<file path="config.mk">
export PLATFORM = asap7
export DESIGN_NAME = clk_ratio_monitor
export DESIGN_NICKNAME = d
export VERILOG_FILES = /design/src/rtl/clk_ratio_monitor.sv
export SDC_FILE = /design/constraint.sdc
export NUM_CORES = 1
export LEC_CHECK = 0
export BUFFER_PORTS_ARGS = -buffer_cell BUFx2_ASAP7_75t_R
export CAP_MARGIN = 20
export CORE_MARGIN = 0.5
export CORE_UTILIZATION = 36
export CORNER = WC
export CTS_CLUSTER_DIAMETER = 20
export DETAILED_ROUTE_END_ITERATION = 12
export GPL_ROUTABILITY_DRIVEN = 0
export GPL_TIMING_DRIVEN = 0
export PLACE_DENSITY_LB_ADDON = 0.1
export SKIP_LAST_GASP = 1
export SLEW_MARGIN = 30
export SYNTH_ARGS = -nofsm -noshare
export SYNTH_HDL_FRONTEND = slang
export SYNTH_SLANG_ARGS = --single-unit
</file>
<file path="constraint.sdc">
# times in ps, capacitances in fF
create_clock -name clk -period 1260 [get_ports clk]
set_input_delay 126 -clock clk [delete_from_list [all_inputs] [get_ports clk]]
set_output_delay 126 -clock clk [all_outputs]
set_load 1 [all_outputs]
</file>
<file path="src/rtl/clk_ratio_monitor.sv">
// ---------------------------------------------------------------------------
// clk_ratio_monitor
//
// Purpose:
//   Oversamples a slower clock (mon_in) with the faster sampling clock (clk)
//   and measures the width of each high and low phase in clk cycles. Every
//   completed period (rise to rise) is compared against the expected high and
//   low widths. Bad periods and stuck inputs (no edge for TIMEOUT cycles)
//   are counted, and locked is raised after LOCK_CNT consecutive good
//   periods.
//
// Ports:
//   clk          sampling clock
//   rst          asynchronous active-high reset
//   mon_in       monitored clock, asynchronous to clk
//   enable       monitoring enable; low holds the FSM in IDLE
//   clear_err    synchronous clear of err_count and stuck
//   high_width   last measured high-phase width (clk cycles)
//   low_width    last measured low-phase width (clk cycles)
//   width_valid  one-cycle pulse when a full period completes
//   err_pulse    one-cycle pulse on a bad period or a timeout
//   err_count    saturating count of error events
//   locked       LOCK_CNT consecutive good periods seen
//   stuck        sticky flag, set on timeout
// ---------------------------------------------------------------------------
module clk_ratio_monitor #(
  parameter int CNT_W    = 8,
  parameter int EXP_HIGH = 4,
  parameter int EXP_LOW  = 4,
  parameter int TOL      = 0,
  parameter int LOCK_CNT = 4,
  parameter int TIMEOUT  = 64,
  parameter int ERR_W    = 16
) (
  input  logic             clk,
  input  logic             rst,
  input  logic             mon_in,
  input  logic             enable,
  input  logic             clear_err,
  output logic [CNT_W-1:0] high_width,
  output logic [CNT_W-1:0] low_width,
  output logic             width_valid,
  output logic             err_pulse,
  output logic [ERR_W-1:0] err_count,
  output logic             locked,
  output logic             stuck
);

  // Good-period counter only needs to reach LOCK_CNT.
  localparam int GOOD_W = (LOCK_CNT < 2) ? 1 : $clog2(LOCK_CNT + 1);

  localparam logic [CNT_W-1:0]  EXP_HIGH_C = CNT_W'(EXP_HIGH);
  localparam logic [CNT_W-1:0]  EXP_LOW_C  = CNT_W'(EXP_LOW);
  localparam logic [CNT_W-1:0]  TOL_C      = CNT_W'(TOL);
  localparam logic [CNT_W-1:0]  TIMEOUT_C  = CNT_W'(TIMEOUT);
  localparam logic [CNT_W-1:0]  CNT_ONE    = CNT_W'(1);
  localparam logic [GOOD_W-1:0] LOCK_C     = GOOD_W'(LOCK_CNT);

  typedef enum logic [1:0] {
    IDLE      = 2'd0,
    ACQUIRE   = 2'd1,
    MEAS_HIGH = 2'd2,
    MEAS_LOW  = 2'd3
  } state_t;

  // Synchronizer and edge history
  logic s1_q, s1_d;
  logic s2_q, s2_d;
  logic s3_q, s3_d;

  // Measurement state
  state_t           state_q, state_d;
  logic [CNT_W-1:0] cnt_q, cnt_d;
  logic [CNT_W-1:0] high_width_q, high_width_d;
  logic [CNT_W-1:0] low_width_q, low_width_d;

  // Status
  logic              width_valid_q, width_valid_d;
  logic              err_pulse_q, err_pulse_d;
  logic [ERR_W-1:0]  err_count_q, err_count_d;
  logic              locked_q, locked_d;
  logic              stuck_q, stuck_d;
  logic [GOOD_W-1:0] good_q, good_d;

  // Derived events
  logic             rise;
  logic             fall;
  logic             in_meas;
  logic             timeout_hit;
  logic             period_done;
  logic             period_good;
  logic             err_event;
  logic [CNT_W-1:0] cnt_inc;
  logic [ERR_W-1:0] err_base;

  // Absolute difference of two unsigned values, computed without wrap.
  function automatic logic [CNT_W-1:0] abs_diff(input logic [CNT_W-1:0] a,
                                               input logic [CNT_W-1:0] b);
    return (a >= b) ? (a - b) : (b - a);
  endfunction

  // Two-flop synchronizer followed by one history flop for edge detection.
  // The same fixed latency applies to rising and falling edges, so the
  // measured widths are not biased by it.
  always_comb begin
    s1_d = mon_in;
    s2_d = s1_q;
    s3_d = s2_q;
  end

  assign rise    = s2_q & ~s3_q;
  assign fall    = ~s2_q & s3_q;
  assign in_meas = (state_q == MEAS_HIGH) || (state_q == MEAS_LOW);
  assign cnt_inc = (cnt_q == '1) ? cnt_q : cnt_q + CNT_ONE;

  // A timeout pre-empts any edge seen in the same cycle. A completed
  // period is the rise that ends a low phase; at that moment cnt_q holds
  // the low width and high_width_q the high width of the same period.
  assign timeout_hit = enable && in_meas && (cnt_q == TIMEOUT_C);
  assign period_done = enable && (state_q == MEAS_LOW) && !timeout_hit && rise;
  assign period_good = (abs_diff(high_width_q, EXP_HIGH_C) <= TOL_C) &&
                       (abs_diff(cnt_q, EXP_LOW_C) <= TOL_C);
  assign err_event   = timeout_hit || (period_done && !period_good);

  // Next-state logic of the measurement FSM. Dropping enable wins over
  // everything; a timeout sends the FSM back to wait for a fresh rise.
  // The phase counter starts at 1 on the edge cycle, so at the next edge
  // it holds exactly the number of cycles the phase lasted.
  always_comb begin
    state_d      = state_q;
    cnt_d        = cnt_q;
    high_width_d = high_width_q;
    low_width_d  = low_width_q;

    if (!enable) begin
      state_d = IDLE;
      cnt_d   = '0;
    end else if (timeout_hit) begin
      state_d = ACQUIRE;
      cnt_d   = '0;
    end else begin
      case (state_q)
        IDLE: begin
          state_d = ACQUIRE;
          cnt_d   = '0;
        end
        ACQUIRE: begin
          if (rise) begin
            state_d = MEAS_HIGH;
            cnt_d   = CNT_ONE;
          end
        end
        MEAS_HIGH: begin
          if (fall) begin
            high_width_d = cnt_q;
            cnt_d        = CNT_ONE;
            state_d      = MEAS_LOW;
          end else begin
            cnt_d = cnt_inc;
          end
        end
        MEAS_LOW: begin
          if (rise) begin
            low_width_d = cnt_q;
            cnt_d       = CNT_ONE;
            state_d     = MEAS_HIGH;
          end else begin
            cnt_d = cnt_inc;
          end
        end
        default: begin
          state_d = IDLE;
          cnt_d   = '0;
        end
      endcase
    end
  end

  // Error and lock bookkeeping. clear_err is applied first so an error in
  // the same cycle still counts as one and can set stuck again.
  always_comb begin
    width_valid_d = period_done;
    err_pulse_d   = err_event;

    err_base    = clear_err ? '0 : err_count_q;
    err_count_d = err_base;
    if (err_event && (err_base != '1)) begin
      err_count_d = err_base + ERR_W'(1);
    end

    if (timeout_hit) begin
      stuck_d = 1'b1;
    end else if (clear_err) begin
      stuck_d = 1'b0;
    end else begin
      stuck_d = stuck_q;
    end

    good_d   = good_q;
    locked_d = locked_q;
    if (!enable || err_event) begin
      good_d   = '0;
      locked_d = 1'b0;
    end else if (period_done) begin
      if (good_q != LOCK_C) begin
        good_d = good_q + GOOD_W'(1);
      end
      locked_d = (good_d == LOCK_C);
    end
  end

  // All state registers share the asynchronous reset.
  always_ff @(posedge clk or posedge rst) begin
    if (rst) begin
      s1_q          <= 1'b0;
      s2_q          <= 1'b0;
      s3_q          <= 1'b0;
      state_q       <= IDLE;
      cnt_q         <= '0;
      high_width_q  <= '0;
      low_width_q   <= '0;
      width_valid_q <= 1'b0;
      err_pulse_q   <= 1'b0;
      err_count_q   <= '0;
      locked_q      <= 1'b0;
      stuck_q       <= 1'b0;
      good_q        <= '0;
    end else begin
      s1_q          <= s1_d;
      s2_q          <= s2_d;
      s3_q          <= s3_d;
      state_q       <= state_d;
      cnt_q         <= cnt_d;
      high_width_q  <= high_width_d;
      low_width_q   <= low_width_d;
      width_valid_q <= width_valid_d;
      err_pulse_q   <= err_pulse_d;
      err_count_q   <= err_count_d;
      locked_q      <= locked_d;
      stuck_q       <= stuck_d;
      good_q        <= good_d;
    end
  end

  assign high_width  = high_width_q;
  assign low_width   = low_width_q;
  assign width_valid = width_valid_q;
  assign err_pulse   = err_pulse_q;
  assign err_count   = err_count_q;
  assign locked      = locked_q;
  assign stuck       = stuck_q;

endmodule

</file>
## After elaboration in Yosys (flattened, before gate mapping)

Index checks and enable logic that the tools add are counted.

- Flip-flop bits (word level): 52

- Bitwise gates (word level): 5
- Multiplexer cells: 25
- Add/subtract/negate cells: 7
- Equal/unequal tests: 11
- Order comparisons: 4
- Reduce and logical (&&, ||, !) cells: 21

Operator list:

| cell | count |
|---|---|
| $mux 8 | 8 |
| $mux 16 | 2 |
| $pmux 8 s4 | 1 |
| $add 16x1->16 const B | 1 |
| $ge 8x3->1 const B | 2 |
| $le 8x1->1 const B | 2 |
| $ne 16x16->1 const B | 1 |
| $sub 3x8->8 const A | 2 |
| $sub 8x3->8 const B | 2 |
| $mux 3 | 5 |
| $add 8x1->8 const B | 1 |
| $eq 8x7->1 const B | 1 |
| $eq 8x8->1 const B | 1 |
| $logic_and 1x1->1 | 8 |
| $mux 2 | 4 |
| $ne 4x4->1 const B | 2 |
| $reduce_and 4->1 | 2 |
| $pmux 2 s3 | 1 |
| $eq 2x2->1 const B | 2 |
| $mux 1 | 4 |
| $ne 4x2->1 const B | 1 |
| $reduce_bool 2->1 | 2 |
| $add 3x1->3 const B | 1 |
| $eq 3x3->1 const B | 1 |
| other kinds (9) | 16 |

## Longest topological paths before layout

Gate-level depths: netlist of run 1.

- Word-level depth: 14
- Gate-level depth with buffers: 8
- Depth with buffers taken out: 7

## Worst setup path before layout of run 1

No wires, ideal clock.

- Kind: in2reg
- Start: input port clear_err
- End: register err_count_q[3], in the netlist err_count[3]
- Setup time: 35.2 ps
- Data required time: 1224.8 ps
- Slack: 757.3 ps
- Cell stages on the path: 6
- Path buffers: 0
- Arrival time: 467.5 ps
- Cells stage by stage: OR4x2 > OR4x2 > OR3x2 > NOR2x2 > OR4x2 > AND3x2

- Cells in the longest elaborated chain, start to end: 4

RTL lines:

| what | line | text |
|---|---|---|
| start: declaration | 39 | `input logic clear_err,` |
| $mux 16 * | 185 | `err_base = clear_err ? '0 : err_count_q;` |
| branches (longest 2 deep; another with $add 16x1->16) | -- |  |
| $mux 16 * | 187 | `if (err_event && (err_base != '1)) begin` |
| named net err_count_d[3] | 80 | `logic [ERR_W-1:0] err_count_q, err_count_d;` |
| end signal: assignment | 238 | `err_count_q <= err_count_d;` |
| end: declaration | 80 |  |

Mark *: on every way through the listed nets, which the timed path passes.
A chain may end at the register's enable or synchronous reset.

## Worst setup path in the final report of run 1

- Start: register err_count_q[1], in the netlist err_count[1]
- End: register err_count_q[3], in the netlist err_count[3]

- Cells in the longest elaborated chain, start to end: 4

RTL lines:

| what | line |
|---|---|
| $mux 16 * | 185 |
| branches (longest 2 deep; another with $add 16x1->16) | -- |
| $mux 16 * | 187 |
| named net err_count_d[3] | 80 |

Marked as above.

==> results.rst, run 1 <==
.. list-table::
   :header-rows: 1

   * - Metric
     - Value
   * - Routed length per instance
     - ~1.6 um
   * - Async set-or-reset flop fraction in the synthesized netlist
     - between 90% and 100%
   * - Area used by sequential logic in the layout
     - approximately 20 sq um
   * - CP peak stage delay
     - ~120 ps
   * - Most used cells in the layout excluding fill and tap cells
     - INVx1_ASAP7_75t_R, BUFx2_ASAP7_75t_R, DFFASRHQNx1_ASAP7_75t_R, TIEHIx1_ASAP7_75t_R
   * - Number of nets at the end of the flow
     - 396
   * - Outcome
     - complete, no violations
   * - H-tree depth reported by CTS
     - 2
   * - Relative max-transition margin
     - a little under two thirds
   * - Top cells by area in the synthesized netlist
     - DFFASRHQNx1_ASAP7_75t_R, OA21x2_ASAP7_75t_R, INVx1_ASAP7_75t_R
   * - Cell area after technology mapping
     - around 41 sq um
   * - Count of fill cells added during filler insertion
     - 638
   * - Overall power after layout
     - around 0.07 mW
   * - Utilization after layout
     - 44.3%
   * - Chain of cells forming the critical path
     - OR4x2 > OR4x2 > OR3x2 > NOR2x2 > OR4x2 > AND3x2
   * - Distinct cell type count after synthesis
     - 36
   * - Worst clock skew
     - ~12 ps
   * - Syn avg cell area
     - 0.140 sq um
   * - Total setup buffers inserted after CTS
     - 0
   * - Final hold viol count
     - 0
   * - Arr. time, crit path
     - ~590 ps
   * - Wire length the detailed router placed on M2
     - between 300 and 400 um
   * - Power density of the placed cells
     - 1450 nW/um^2
   * - Crit-path most repeated cell
     - OR4x2_ASAP7_75t_R
   * - Fraction of the yosys area taken by sequential cells
     - slightly below 50%
   * - DIE AREA
     - about 140 sq um
   * - Buffer depth of the longest clock path
     - 2
   * - Placed Instances
     - 462
   * - Antenna cells
     - 0
   * - Critical Path End Type
     - flip-flop
   * - Sort of element at the start of the critical path
     - flip-flop
   * - Filler-free cell count of the finished design
     - 470
   * - Post-cts sizing count
     - 0
   * - Total wirelength of the detailed-routed design
     - between 700 and 800 um
   * - Number of iterations in the first detailed-routing pass
     - 2
   * - Total number of yosys warnings
     - 1
   * - Cell class contributing the biggest share of worst-path delay
     - simple AND/OR/NAND/NOR gates
   * - Number of maximum-capacitance violations
     - 0
   * - Setup-failing EPs final
     - 0
   * - Number of global-route vias before repair
     - 2512
   * - Post-synth top area cell
     - DFFASRHQNx1_ASAP7_75t_R
   * - Actual transition at the worst max-transition pin
     - about 120 ps
   * - Clock tree from TritonCTS
     - built
   * - Class of the most critical hold timing path
     - primary input to flip-flop
   * - DR vias/cell
     - 5.96
   * - Highest Clock Rate
     - approximately 1.9 GHz
   * - Wire length of the first global-routing pass
     - 1.20 mm
   * - Synth-to-layout area growth
     - 21.1%
   * - Synth top area share
     - 48.3%
   * - Overall Global Routing Usage
     - about 7.0%
   * - Remaining global-route overflow
     - 0
   * - Peak supply drop
     - ~0.56 mV
   * - Clock latency on the worst-skew pair
     - between 80 and 90 ps
   * - Shortest period the worst path allows
     - approximately 530 ps
   * - Post-detailed-route count of antenna-violating nets
     - 0
   * - Hpwl dp
     - around 560 um
   * - Flip-flop and latch count after synthesis
     - 52
   * - Via count of the routed design
     - about 2800
   * - Most frequent standard cell in the layout excluding fill and tap cells
     - INVx1_ASAP7_75t_R
   * - Worst-path fanout max
     - 8
   * - Number of placed I/O pins
     - between 40 and 50
   * - Crit path required time
     - about 1300 ps
   * - Slew Limit Fails
     - 0
   * - Hold-fix buffers at CTS
     - 0
   * - Area of the multi-input gates
     - 17.6 sq um
   * - Fraction of the cycle the final worst path needs
     - a little over two fifths
   * - Post-Syn Instances
     - between 200 and 300
   * - Root buffer cell
     - BUFx2_ASAP7_75t_R
   * - Initial DRC Count
     - 74
   * - Num CTS Buffers
     - 5
   * - Count of standard-cell rows
     - 39
   * - Buffers added on ports
     - 39
   * - Fraction of final layout cells sized beyond drive strength 1
     - 30.6%
   * - Clock-pin slew on the worst setup and hold paths
     - about 73 ps
   * - Die X
     - about 12 um
   * - Post-Route Hold Slack
     - 28.4 ps
   * - Total negative slack
     - 0 ps
   * - Top_reg_cell synth
     - DFFASRHQNx1_ASAP7_75t_R
   * - Effective utilization at floorplan
     - about 37%
   * - Start-to-end type of the worst setup path
     - flip-flop to flip-flop
   * - Total leakage power
     - ~510 nW
   * - Height of the chip
     - between 10 and 15 um
   * - Wire length on M3
     - about 360 um
   * - Largest net degree at the start of global routing
     - 22
   * - Unrepaired setup endpoints after global routing
     - no
   * - Wire length on M4
     - 39 um
   * - Worst-path cell with the longest stage delay
     - DFFASRHQNx1_ASAP7_75t_R
   * - Buffering stage count on the worst path with inverters included
     - 0
   * - Num Clock Sinks
     - 52
   * - Core region area
     - ~110 sq um
   * - DRC violations left
     - 0
## cell families (layout without fill, tap and decap cells)
group	Yosys count	after routing	share of synthesized area, %
and+or+nand+nor	110	110	25.8
xor gates and xnor gates	11	11	4.57
buffers and inverters	69	118	8.50
other	1	52	0.107
AOI/OAI and AO/OA	49	49	12.8
DFF	52	52	48.3
## where the power goes
| part | switching (mW) | internal [mW] |
|---|---|---|
| registers | 0.00241 | 0.0319 |
| logic | 0.00923 | 0.00988 |
| clock network | 0.0115 | 0.00648 |
## routing by layer
layer  vias up  GRT usage, %  part of all wire, %
M4          26          1.98                  5.3
M3         101          13.4                   49
M1        1094             -                    -
M2        1578          16.8                   43
M7           -             0                    0
M6           0             0                    0
M5           0          2.08                  3.0
## sequential cells by signal, summed over array words and instances (netlist names), 2 cells and up
register / count
err_count: 16
cnt_q: 8
high_width: 8
low_width: 8
good_q: 3
state_q: 2
## metrics by stage
stage / instance area [sq um] / setup WS, ps
after floorplan: 43.1 / 757
after global placement: 48.2 / 690
after detailed placement: 48.7 / 689
after CTS: 49.4 / 730
after global routing: 49.4 / 715
final: 49.4 / 731
## final cells by class
type | instances | area share, %
Multi-Input combinational cell | 170 | 35.6
Timing Repair Buffer | 41 | 6.81
Buffer | 12 | 1.92
Tie cell | 52 | 4.60
Sequential cell | 52 | 39.9
Clock buffer | 8 | 1.39
Inverter | 57 | 5.19
Tap cell | 78 | 4.60
## worst paths after layout
check	slack (ps)	startpoint	depth (start not counted)	to
worst max-delay path	731	err_count[1]	6	err_count[3]
worst min-delay path	28	mon_in	1	s1_q
worst max register to register	731	err_count[1]	6	err_count[3]
worst min register to register	66	s1_q	1	s2_q
max in group asynchronous	1102	rst	4	err_pulse
min in group asynchronous	34	rst	2	err_count[8]
## cell usage after synthesis (5+ instances only)
library cell / n
DFFASRHQNx1_ASAP7_75t_R: 52
AND2x2_ASAP7_75t_R: 6
BUFx2_ASAP7_75t_R: 7
OR4x1_ASAP7_75t_R: 7
OA21x2_ASAP7_75t_R: 24
AND4x1_ASAP7_75t_R: 10
OR3x1_ASAP7_75t_R: 12
OR3x2_ASAP7_75t_R: 5
AO21x1_ASAP7_75t_R: 12
NAND2x1_ASAP7_75t_R: 24
OR2x2_ASAP7_75t_R: 6
XNOR2x1_ASAP7_75t_R: 6
NOR2x1_ASAP7_75t_R: 13
AND5x1_ASAP7_75t_R: 7
INVx1_ASAP7_75t_R: 55
BUFx3_ASAP7_75t_R: 5
AND3x1_ASAP7_75t_R: 8
(Power assumes the default switching activity.)
==> run 2, diff against run 1 <==
==> constraint.sdc (replaced) <==
# times in ps, capacitances in fF
create_clock -name clk -period 527 [get_ports clk]
set_input_delay 52.7 -clock clk [delete_from_list [all_inputs] [get_ports clk]]
set_output_delay 52.7 -clock clk [all_outputs]
set_load 1 [all_outputs]
==> results.rst, run 2 (synthesis gave the netlist of run 1 again) <==
.. list-table::
   :header-rows: 1

   * - Metric
     - Value
   * - Effective utilization at floorplan
     - between 30 and 40%
   * - Count of standard-cell rows
     - 39
   * - Routed length per instance
     - 1.53 um
   * - Buffers added on ports
     - 39
   * - Hpwl dp
     - roughly 560 um
   * - Wire length on M3
     - about 370 um
   * - DR vias/cell
     - 5.82
   * - Height of the chip
     - 11.6 um
   * - Sort of element at the start of the critical path
     - flip-flop
   * - Number of maximum-capacitance violations
     - 0
   * - Core region area
     - 111 sq um
   * - Clock latency on the worst-skew pair
     - approximately 90 ps
   * - Number of nets at the end of the flow
     - between 400 and 500
   * - Power density of the placed cells
     - 3410 nW/um^2
   * - Synth-to-layout area growth
     - 24.1%
   * - Fraction of final layout cells sized beyond drive strength 1
     - 33.5%
   * - Antenna cells
     - 0
   * - Actual transition at the worst max-transition pin
     - roughly 120 ps
   * - Total wirelength of the detailed-routed design
     - 746 um
   * - Via count of the routed design
     - 2832
   * - Worst clock skew
     - 12.8 ps
   * - Setup-failing EPs final
     - 0
   * - Relative max-transition margin
     - roughly 63%
   * - Class of the most critical hold timing path
     - primary input to flip-flop
   * - Utilization after layout
     - 45.5%
   * - DRC violations left
     - 0
   * - Die X
     - approximately 12 um
   * - Shortest period the worst path allows
     - 516 ps
   * - Clock tree from TritonCTS
     - built
   * - Wire length the detailed router placed on M2
     - ~320 um
   * - Clock-pin slew on the worst setup and hold paths
     - about 75 ps
   * - Root buffer cell
     - BUFx2_ASAP7_75t_R
   * - Highest Clock Rate
     - 1.94 GHz
   * - Count of fill cells added during filler insertion
     - approximately 640
   * - Crit path required time
     - about 600 ps
   * - Wire length on M4
     - 39 um
   * - DIE AREA
     - 136 sq um
   * - Number of flip-flops under the largest register name
     - 16
   * - Total leakage power
     - roughly 530 nW
   * - Number of iterations in the first detailed-routing pass
     - 2
   * - Outcome
     - complete, no violations
   * - Num CTS Buffers
     - 5
   * - Overall Global Routing Usage
     - between 6 and 7%
   * - Top routing layer in use
     - M5
   * - Placed Instances
     - approximately 460
   * - Critical Path End Type
     - flip-flop
   * - Filler-free cell count of the finished design
     - 487
   * - Number of placed I/O pins
     - slightly above 40
   * - Worst-path fanout max
     - 8
   * - Most used cells in the layout excluding fill and tap cells
     - BUFx2_ASAP7_75t_R, INVx1_ASAP7_75t_R, DFFASRHQNx1_ASAP7_75t_R, TIEHIx1_ASAP7_75t_R
   * - Total negative slack
     - 0 ps
   * - Peak supply drop
     - about 1.3 mV
   * - Post-detailed-route count of antenna-violating nets
     - 0
   * - Overall power after layout
     - around 0.17 mW
   * - Post-cts sizing count
     - 0
   * - Slew Limit Fails
     - 0
   * - Post-Place Cell Area
     - approximately 50 sq um
   * - Initial DRC Count
     - between 70 and 80
   * - Total non-filler cell area in the finished layout
     - between 50 and 60 sq um
   * - Final hold viol count
     - 0
   * - Fraction of the cycle the final worst path needs
     - between 90% and 100%
   * - Num Clock Sinks
     - 52
   * - H-tree depth reported by CTS
     - 2
   * - Unrepaired setup endpoints after global routing
     - yes
   * - Number of global-route vias before repair
     - 2516
   * - Wire length of the first global-routing pass
     - between 1 and 1.5 mm
   * - Start-to-end type of the worst setup path
     - flip-flop to flip-flop
   * - Arr. time, crit path
     - between 500 and 600 ps
   * - Buffer depth of the longest clock path
     - 2
   * - Most frequent standard cell in the layout excluding fill and tap cells
     - BUFx2_ASAP7_75t_R
   * - Largest net degree at the start of global routing
     - 22
   * - Remaining global-route overflow
     - 0
==> run 2: cell types whose count changed in the layout (fill, tap and decap cells not counted), sizes merged <==
cell  delta
BUF     +17
==> run 2: critical path: stages, from the launching register on <==
cell                     delay, ps
DFFASRHQNx1_ASAP7_75t_R        118
OR4x2_ASAP7_75t_R               85
OR4x2_ASAP7_75t_R               89
OR3x2_ASAP7_75t_R               72
NOR2x2_ASAP7_75t_R              37
OR4x2_ASAP7_75t_R               42
AND3x2_ASAP7_75t_R              41
==> run 2: metrics by stage <==
stage	hold WS [ps]	setup WS [ps]
6_report	7.45	10.9
5_1_grt	1.13	-1.32
4_1_cts	2.98	3.29
3_5_place_dp	59.6	14.1
3_3_place_gp	59.5	15.4
2_1_floorplan	33.8	46.9
==> run 2: layout make-up <==
class	instances	area, sq um	share of cell area (%)
Buffer	12	0.948	1.87
Tap cell	78	2.27	4.49
Inverter	57	2.57	5.06
Sequential cell	52	19.7	38.9
Clock buffer	8	0.685	1.35
Timing Repair Buffer	58	4.61	9.09
Multi-Input combinational cell	170	17.6	34.7
Tie cell	52	2.27	4.49
==> run 2: worst paths after layout <==
check	from	depth (start not counted)	slack, ps	endpoint
max in group asynchronous	rst	6	389	err_pulse
setup / recovery	err_count[2]	6	11	err_count[3]
hold / removal	clear_err	3	7	err_count[0]
min in group asynchronous	rst	4	11	err_count[8]
hold reg to reg	s1_q	1	66	s2_q
setup reg to reg	err_count[2]	6	11	err_count[3]
==> run 2: timing repair <==
action	CTS	global route
setup endpoints to repair	1	13
setup buffers	0	11
hold buffers	4	2
pin swaps	2	5
hold endpoints to repair	14	2
==> run 2: metal layers <==
| layer | vias up | global-route usage [%] |
|---|---|---|
| M7 | - | 0 |
| M6 | 0 | 0 |
| M5 | 0 | 2.08 |
| M4 | 26 | 1.98 |
| M3 | 104 | 13.5 |
| M2 | 1573 | 16.8 |
| M1 | 1129 | - |
==> run 2: power breakdown <==
part	leakage [nW]	switching, mW	total [mW]	internal, mW
clock network	9.90	0.0278	0.0433	0.0155
logic	416	0.0226	0.0476	0.0246
registers	105	0.00558	0.0818	0.0762
==> run 3, diff against run 2 <==
--- a/config.mk
+++ b/config.mk
@@ -13,7 +13,7 @@
 export CTS_CLUSTER_DIAMETER = 20
 export DETAILED_ROUTE_END_ITERATION = 12
 export GPL_ROUTABILITY_DRIVEN = 0
-export GPL_TIMING_DRIVEN = 0
+export GPL_TIMING_DRIVEN = 1
 export PLACE_DENSITY_LB_ADDON = 0.1
 export SKIP_LAST_GASP = 1
 export SLEW_MARGIN = 30
==> results.rst, run 3 (synthesis gave the netlist of run 1 again) <==
.. list-table::
   :header-rows: 1

   * - Metric
     - Value
   * - Clock latency on the worst-skew pair
     - 94 ps
   * - Hpwl dp
     - 571 um
   * - Total non-filler cell area in the finished layout
     - slightly above 50 sq um
   * - Slew Limit Fails
     - 0
   * - Total setup buffers inserted after CTS
     - 0
   * - Number of placed I/O pins
     - 41
   * - Beginning of the worst register-to-register path
     - err_count[0]
   * - Shortest period the worst path allows
     - 515 ps
   * - Number of global-route vias before repair
     - ~2700
   * - Routed length per instance
     - around 1.6 um
   * - Largest net degree at the start of global routing
     - 21
   * - Start-to-end type of the worst setup path
     - flip-flop to flip-flop
   * - Hold-fix buffers at CTS
     - 8
   * - Post-cts sizing count
     - 0
   * - Clock-pin slew on the worst setup and hold paths
     - 83 ps
   * - Clock tree from TritonCTS
     - built
   * - Wire length on M3
     - ~370 um
   * - Class of the most critical hold timing path
     - primary input to flip-flop
   * - Arr. time, crit path
     - 578 ps
   * - Post-detailed-route count of antenna-violating nets
     - 0
   * - Die X
     - around 12 um
   * - DR vias/cell
     - about 6.1
   * - Unrepaired setup endpoints after global routing
     - no
   * - DIE AREA
     - ~140 sq um
   * - Total leakage power
     - ~520 nW
   * - Number of nets at the end of the flow
     - between 400 and 500
   * - Core region area
     - between 100 and 150 sq um
   * - Via count of the routed design
     - approximately 3000
   * - Setup-failing EPs final
     - 0
   * - Actual transition at the worst max-transition pin
     - a little over 100 ps
   * - CP peak stage delay
     - between 100 and 150 ps
   * - Wire length on M4
     - around 52 um
   * - Most used cells in the layout excluding fill and tap cells
     - BUFx2_ASAP7_75t_R, INVx1_ASAP7_75t_R, DFFASRHQNx1_ASAP7_75t_R, TIEHIx1_ASAP7_75t_R
   * - Worst clock skew
     - 13.1 ps
   * - Overall Global Routing Usage
     - around 7.2%
   * - Num CTS Buffers
     - 5
   * - Antenna cells
     - 0
   * - Effective utilization at floorplan
     - between 30% and 40%
   * - Chain of cells forming the critical path
     - OR4x2 > OR4x2 > OR3x2 > NOR2x2 > OR4x2 > XNOR2x1
   * - Final hold viol count
     - 0
   * - Number of maximum-capacitance violations
     - 0
   * - Worst-path cell with the longest stage delay
     - DFFASRHQNx1_ASAP7_75t_R
   * - Relative max-transition margin
     - around two thirds
   * - Sort of element at the start of the critical path
     - flip-flop
   * - Power density of the placed cells
     - approximately 3400 nW/um^2
   * - DRC violations left
     - 0
   * - Crit path required time
     - a little under 600 ps
   * - Worst reg2reg path depth
     - 6
   * - Worst-path fanout max
     - 8
   * - Number of flip-flops under the largest register name
     - 16
   * - Buffer depth of the longest clock path
     - 2
   * - H-tree depth reported by CTS
     - 2
   * - Synth-to-layout area growth
     - 23.9%
   * - Num Clock Sinks
     - 52
   * - Buffers added on ports
     - 40
   * - Remaining global-route overflow
     - 0
   * - Outcome
     - complete, no violations
   * - Wire length of the first global-routing pass
     - between 1 and 1.5 mm
   * - Most frequent standard cell in the layout excluding fill and tap cells
     - BUFx2_ASAP7_75t_R
   * - Critical Path Start
     - err_count[0]
   * - Critical Path End Type
     - flip-flop
   * - Wire length the detailed router placed on M2
     - ~340 um
   * - Crit-path most repeated cell
     - OR4x2_ASAP7_75t_R
   * - Root buffer cell
     - BUFx2_ASAP7_75t_R
   * - Start point of the worst min-delay path
     - clear_err
   * - Top routing layer in use
     - M5
   * - Fraction of final layout cells sized beyond drive strength 1
     - around a third
   * - Total wirelength of the detailed-routed design
     - approximately 770 um
   * - Height of the chip
     - about 12 um
   * - Initial DRC Count
     - between 70 and 80
   * - Post-Place Cell Area
     - roughly 50 sq um
   * - Number of iterations in the first detailed-routing pass
     - 3
   * - Hold Path Depth
     - 4
   * - Fraction of the cycle the final worst path needs
     - between 90% and 100%
   * - Highest Clock Rate
     - roughly 1.9 GHz
   * - Total negative slack
     - 0 ps
   * - Peak supply drop
     - between 1.5 and 2 mV
   * - Count of standard-cell rows
     - 39
run 3: power breakdown:
group	internal [mW]	total, mW	switching [mW]
registers	0.0762	0.0822	0.00595
logic	0.0244	0.0472	0.0224
clock network	0.0115	0.0445	0.0330
total	0.112	0.174	0.0614
run 3: layer usage:
metal	GRT usage [%]	vias to the layer above
M6	0	0
M7	0	-
M2	18.2	1669
M1	-	1124
M3	13.4	131
M5	1.99	0
M4	1.81	29
run 3: per-stage QoR:
step           hold WS [ps]  util, %  power (mW)  worst slack (ps)  std cells
2_1_floorplan          33.8        -       0.115              46.9        343
3_3_place_gp           60.1     43.7       0.130              31.4        467
3_5_place_dp           60.1     44.1       0.131              25.9        469
4_1_cts                14.0     45.4       0.176              13.8        485
5_1_grt                12.1     45.4       0.182             0.843        485
6_report               18.0     45.4       0.174              11.9        485
run 3: final timing paths:
kind                                      end  slack (ps)
worst max-delay path             err_count[4]          12
worst min-delay path            err_count[10]          18
worst max register to register   err_count[4]          12
worst min register to register           s2_q          65
max in group asynchronous           err_pulse         394
min in group asynchronous        low_width[1]          34
run 3: critical path: cells and delay by family, from the launching register on:
kind          cells  cell delay, ps
xor+xnor          1              32
simple gates      5             326
flops             1             125
run 3: area by class of cell:
class | count | area, sq um
clock buffers | 5 | 0.365
tie cells | 52 | 2.27
multi-input cells | 170 | 17.6
well taps | 78 | 2.27
fillers | 620 | 60.9
repair buffers | 68 | 5.29
flip-flops and latches | 52 | 19.7
inverters | 57 | 2.54
clock inverters | 3 | 0.525
